==> src/rtl/shift_frame_ctrl_if.sv <==
// Parallel side of the serial frame engine: transmit word in, captured word out.
// Latency: none (wires only).
// Backpressure: tx_ready throttles the producer, rx_ready acknowledges the consumer.
interface shift_frame_ctrl_if #(
    parameter int WIDTH = 4
);
    logic             tx_valid;
    logic [WIDTH-1:0] tx_data;
    logic             tx_ready;
    logic             rx_valid;
    logic [WIDTH-1:0] rx_data;
    logic             rx_ready;

    // Producer/consumer side drives words in and acknowledges captured words
    modport master (
        output tx_valid, tx_data, rx_ready,
        input  tx_ready, rx_valid, rx_data
    );

    // Frame engine side
    modport slave (
        input  tx_valid, tx_data, rx_ready,
        output tx_ready, rx_valid, rx_data
    );
endinterface

==> src/rtl/shift_frame_ctrl.sv <==
// Full-duplex serial frame engine: shifts a parallel word out MSB-first while capturing ser_in.
// Latency: WIDTH shift cycles per frame, rx word valid after the last shift edge, period WIDTH+GAP+1.
// Backpressure: one word at a time (no queueing); an unread rx word is overwritten and flags overrun.
module shift_frame_ctrl #(
    parameter int WIDTH = 4,
    parameter int GAP   = 1
) (
    input  logic                clk,
    input  logic                reset_n,
    shift_frame_ctrl_if.slave   io,
    input  logic                ser_in,
    output logic                ser_out,
    output logic                shift_en,
    output logic                busy,
    output logic                overrun,
    input  logic                clr_overrun
);

    localparam int CW = $clog2(WIDTH);
    // A zero-length gap still needs a legal vector; the counter is simply never used then
    localparam int GW = (GAP > 0) ? $clog2(GAP + 1) : 1;
    localparam logic [CW-1:0] CNT_LAST = CW'(WIDTH - 1);
    localparam logic [GW-1:0] GAP_LAST = (GAP > 0) ? GW'(GAP - 1) : '0;

    typedef enum logic [1:0] {
        IDLE  = 2'd0,
        SHIFT = 2'd1,
        GAPS  = 2'd2
    } state_t;

    state_t           state_q, state_d;
    logic [WIDTH-1:0] sreg_q, sreg_d;
    logic [CW-1:0]    cnt_q, cnt_d;
    logic [GW-1:0]    gap_q, gap_d;
    logic             tx_ready_q, tx_ready_d;
    logic             rx_valid_q, rx_valid_d;
    logic [WIDTH-1:0] rx_data_q, rx_data_d;
    logic             overrun_q, overrun_d;

    logic             accept;
    logic             frame_done;
    logic [WIDTH-1:0] shifted;

    // State and datapath registers; reset aborts any frame in flight
    always_ff @(posedge clk or negedge reset_n) begin
        if (!reset_n) begin
            state_q    <= IDLE;
            sreg_q     <= '0;
            cnt_q      <= '0;
            gap_q      <= '0;
            tx_ready_q <= 1'b0;
            rx_valid_q <= 1'b0;
            rx_data_q  <= '0;
            overrun_q  <= 1'b0;
        end else begin
            state_q    <= state_d;
            sreg_q     <= sreg_d;
            cnt_q      <= cnt_d;
            gap_q      <= gap_d;
            tx_ready_q <= tx_ready_d;
            rx_valid_q <= rx_valid_d;
            rx_data_q  <= rx_data_d;
            overrun_q  <= overrun_d;
        end
    end

    // Next-state: frame sequencing, shift/capture, rx hand-off and overrun tracking
    always_comb begin
        state_d    = state_q;
        sreg_d     = sreg_q;
        cnt_d      = cnt_q;
        gap_d      = gap_q;
        rx_valid_d = rx_valid_q;
        rx_data_d  = rx_data_q;
        // Clear first so that a same-edge set below takes priority
        overrun_d  = overrun_q & ~clr_overrun;
        frame_done = 1'b0;
        accept     = (state_q == IDLE) && io.tx_valid && tx_ready_q;
        shifted    = {sreg_q[WIDTH-2:0], ser_in};

        if (rx_valid_q && io.rx_ready) begin
            rx_valid_d = 1'b0;
        end

        case (state_q)
            IDLE: begin
                if (accept) begin
                    sreg_d  = io.tx_data;
                    cnt_d   = '0;
                    state_d = SHIFT;
                end
            end
            SHIFT: begin
                sreg_d = shifted;
                if (cnt_q == CNT_LAST) begin
                    frame_done = 1'b1;
                    cnt_d      = '0;
                    gap_d      = '0;
                    state_d    = (GAP > 0) ? GAPS : IDLE;
                end else begin
                    cnt_d = cnt_q + 1'b1;
                end
            end
            GAPS: begin
                if (gap_q == GAP_LAST) begin
                    gap_d   = '0;
                    state_d = IDLE;
                end else begin
                    gap_d = gap_q + 1'b1;
                end
            end
            default: begin
                state_d = IDLE;
            end
        endcase

        // A completing frame always publishes; it only counts as overrun if the old word is unread
        if (frame_done) begin
            rx_valid_d = 1'b1;
            rx_data_d  = shifted;
            if (rx_valid_q && !io.rx_ready) begin
                overrun_d = 1'b1;
            end
        end

        // Registered ready: asserted exactly when the engine will be idle next cycle
        tx_ready_d = (state_d == IDLE);
    end

    // Outputs: serial pins are only driven while shifting
    always_comb begin
        shift_en    = (state_q == SHIFT);
        busy        = (state_q != IDLE);
        ser_out     = (state_q == SHIFT) ? sreg_q[WIDTH-1] : 1'b0;
        overrun     = overrun_q;
        io.tx_ready = tx_ready_q;
        io.rx_valid = rx_valid_q;
        io.rx_data  = rx_data_q;
    end

endmodule
==> src/flat_wrapper.sv <==
// flat-port wrapper written by rule: the top's interface ports become plain ports
module shift_frame_ctrl_flat 
#(
    parameter int WIDTH = 4,
    parameter int GAP   = 1
)
  (clk, reset_n, ser_in, ser_out, shift_en, busy, overrun, clr_overrun, io_tx_valid, io_tx_data, io_rx_ready, io_tx_ready, io_rx_valid, io_rx_data);
  shift_frame_ctrl_if #(.WIDTH(WIDTH)) io_i ();
  input  logic clk;
  input  logic reset_n;
  input  logic ser_in;
  output logic ser_out;
  output logic shift_en;
  output logic busy;
  output logic overrun;
  input  logic clr_overrun;
  input wire logic [$bits(io_i.tx_valid)-1:0] io_tx_valid;
  input wire logic [$bits(io_i.tx_data)-1:0] io_tx_data;
  input wire logic [$bits(io_i.rx_ready)-1:0] io_rx_ready;
  output wire logic [$bits(io_i.tx_ready)-1:0] io_tx_ready;
  output wire logic [$bits(io_i.rx_valid)-1:0] io_rx_valid;
  output wire logic [$bits(io_i.rx_data)-1:0] io_rx_data;
  assign io_i.tx_valid = io_tx_valid;
  assign io_i.tx_data = io_tx_data;
  assign io_i.rx_ready = io_rx_ready;
  assign io_tx_ready = io_i.tx_ready;
  assign io_rx_valid = io_i.rx_valid;
  assign io_rx_data = io_i.rx_data;
  shift_frame_ctrl #(.WIDTH(WIDTH), .GAP(GAP)) u_core (.clk(clk), .reset_n(reset_n), .io(io_i), .ser_in(ser_in), .ser_out(ser_out), .shift_en(shift_en), .busy(busy), .overrun(overrun), .clr_overrun(clr_overrun));
endmodule
==> config.mk <==
export PLATFORM = asap7
export DESIGN_NAME = shift_frame_ctrl_flat
export DESIGN_NICKNAME = d
export VERILOG_FILES = /design/src/rtl/shift_frame_ctrl_if.sv /design/src/rtl/shift_frame_ctrl.sv /design/src/flat_wrapper.sv
export SDC_FILE = /design/constraint.sdc
export NUM_CORES = 1
export LEC_CHECK = 0
export BUFFER_PORTS_ARGS = -buffer_cell BUFx4_ASAP7_75t_R
export CAP_MARGIN = 20
export CORE_UTILIZATION = 51
export CORNER = BC
export DETAILED_ROUTE_END_ITERATION = 12
export HOLD_SLACK_MARGIN = 6.0
export PLACE_DENSITY = 0.86
export RECOVER_POWER = 25
export SLEW_MARGIN = 20
export SYNTH_ARGS = -nofsm -noshare
export SYNTH_HDL_FRONTEND = slang
export SYNTH_SLANG_ARGS = --single-unit
==> constraint.sdc <==
# times in ps, capacitances in fF
create_clock -name clk -period 208 [get_ports clk]
set_input_delay 31.2 -clock clk [delete_from_list [all_inputs] [get_ports clk]]
set_output_delay 31.2 -clock clk [all_outputs]
set_load 2 [all_outputs]
==> flow_summary.ini <==
[clocking]
cts_hold_buf = 2
clock_tree.buffer_depth = 2
clock_sink_count = 15
cts_buffers = 3
cts-resized-gates = 0
cts_setup_buffers = 0
cts-root-buf = BUFx2
worstSkewPairLatency_ps = 32
cts_tree = done
htreeDepth = 1
clkSlewWorstSetupHoldPaths_ps = 20

[logic_synthesis]
synth_area_um2 = 9.93
synth.yosys.warnings = 1
synth-compound-area-share = 0.156
synth_top_area_cell = DFFASRHQNx1
netlist_instances = 66
ys_top_cells_by_area = DFFASRHQNx1 (57%), INVx1 (6.2%), AO21x1 (5.3%)
synth_comb_area_leader = simple AND/OR/NAND/NOR gates
ys_seq_area_frac = 0.573
synthXorXnorAreaFrac = 0
syn-mean-instance-area_um2 = 0.150
ys_ff_latch = 15
yosysUniqueCellTypes = 19
yosysTopAreaCellShare = 0.573
synth_simple_gate_area_frac = 0.184
synthAdderAreaFrac = 0

[timing]
tightest_slew_ps = 60.7
setup_tns_ps = 0
fmax_mhz = 5250
hold_violations = 0
finalSetupViolCount = 0
fin_skew_ps = 2.05
finalMaxSlewViolations = 0
fin_crit_sh = 0.916
min_period_ps = 190
rsz0062_at_grt = false
holdWs_ps = 11.8
relSlewSlack = 0.810

[placed_design]
io_buffers = 19
gp_congestion = 0.491
dp_hpwl_um = 136

[power_and_ir_drop]
p_switching_uw = 204
ir_drop_mv = 12.0
total_power_uw = 599
pwr-share-clk = 0.147
power.internal_uw = 395
p_leak_nw = 6.73
power.density_nw_per_um2 = 42800
seq_power_share = 0.360
power_frac_comb = 0.493
p_sw_frac = 0.340

[route]
firstDrtPassIters = 2
first_iter_violations = 25
vias = 705
wl_per_cell_um = 1.27
drcViolationCount = 0
vias_per_cell = 5.15
drt-total-wl_um = 174
postRouteAntennaNets = 0

[critical_path]
critical-path-max-stage-delay_ps = 67
crit_chain = NAND2x2 -> INVx2 -> BUFx4
crit_arrival_ps = 159
crit_path_start = u_core.state_q[1]
crit_fanout = 7
worstSetupEndpointType = output pin
worstSetupPathType = reg -> out
cp-start-kind = flop
critical_path_required_ps = 177
r2r_start = u_core.state_q[1]
crit_slowest_cell = DFFASRHQNx1

[final_layout]
diodes = 0
finalNetCount = 116
syn2layout_area_growth_pct = 40.8
drive_gt1_frac = 0.400

[die]
dieArea_um2 = 41.1
io_pins = 20
start_util = 0.525
dieHeight_um = 6.41
core-area_um2 = 18.9
die_w_um = 6.41
rows = 16

[global_routing]
track_usage = 0.0582
grt_pass1_vias = 720
grt-ovfl-total = 0
grt_max_degree = 16
grt_pass1_wl_um = 298

[worst_hold_path]
min_path_type = in -> async

[run]
max_cap_violations = 0

[outcome]
outcome = completed
-- path summary, 6_finish.rpt --
kind	cells after the start	slack, ps	end
min	2	12	u_core.io.tx_ready
max	3	18	shift_en
min in group clk	3	17	u_core.overrun
max in group asynchronous	2	184	u_core.cnt_q[0]
min reg2reg	1	39	u_core.overrun
max reg2reg	5	39	u_core.io.rx_data[1]
-- Yosys cell counts --
library cell,instances
AND2x6,1
AND3x1,3
AND4x2,1
AO21x1,6
AO32x1,3
DFFASRHQNx1,15
INVx1,14
INVx2,1
INVx3,1
INVx4,1
NAND2x1,4
NAND2x2,2
OA211x2,1
OA21x2,4
OAI22x1,1
OR2x2,4
OR3x1,2
OR3x2,1
TIEHIx1,1
-- kinds of logic (layout without fill, tap and decap cells) --
family          Yosys count  in the layout
other cells               1             15
simple gates             18             18
compound gates           15             15
buf+inv                  17             42
flops                    15             15
-- area by class of cell --
| type | count | area (µm²) |
|---|---|---|
| Timing Repair Buffer | 21 | 2.06 |
| Tie cell | 15 | 0.656 |
| Multi-Input combinational cell | 33 | 3.37 |
| Tap cell | 32 | 0.933 |
| Fill cell | 96 | 4.91 |
| Sequential cell | 15 | 5.69 |
| Clock buffer | 4 | 0.452 |
| Inverter | 17 | 0.831 |
-- power by group through the flow --
stage	registers, mW	logic (mW)	clock network (mW)
floorplan	0.216	0.210	0
global placement	0.218	0.292	0
detailed placement	0.219	0.294	0
CTS	0.216	0.296	0.0879
global route	0.219	0.307	0.0918
finish	0.216	0.295	0.0881
-- critical path: cells and delay by family (launching register included) --
kind	cells	cell delay, ps
simple gates	1	25
flops	1	67
buf+inv	2	34
-- metal layers --
layer / wire length, µm / global-route usage / share of wire
M6: 0 / 0 / 0
M5: 14 / 0.0383 / 0.080
M2: 54 / 0.0999 / 0.31
M3: 84 / 0.116 / 0.48
M4: 20 / 0.0343 / 0.11
M7: 0 / 0 / 0
-- metrics by stage --
step | instance area [µm²] | std cells | utilization | setup WS [ps]
after floorplan | 10.5 | 80 | - | 51.5
after global placement | 13.4 | 131 | 0.710 | 45.5
after detailed placement | 13.4 | 131 | 0.710 | 43.8
after CTS | 14.0 | 137 | 0.742 | 19.2
after global routing | 14.0 | 137 | 0.740 | 12.7
final | 14.0 | 137 | 0.740 | 17.5
-- flip-flops by register name, indices dropped and copies added (netlist names) --
name and flops:
u_core.io.rx_valid 1, u_core.io.tx_ready 1, u_core.io.rx_data 4, u_core.state_q 2, u_core.sreg_q 4, u_core.cnt_q 2
u_core.overrun 1
-- cells in the final DEF, fill, tap and decap left out, drive strengths merged --
master | Yosys | layout
AND2 | 1 | 1
AND3 | 3 | 3
AND4 | 1 | 1
AO21 | 6 | 6
AO32 | 3 | 3
BUF | 0 | 25
DFFASRHQN | 15 | 15
INV | 17 | 17
NAND2 | 6 | 6
OA21 | 4 | 4
OA211 | 1 | 1
OAI22 | 1 | 1
OR2 | 4 | 4
OR3 | 3 | 3
TIEHI | 1 | 15
Note: power is estimated with default switching activity, not from simulation.
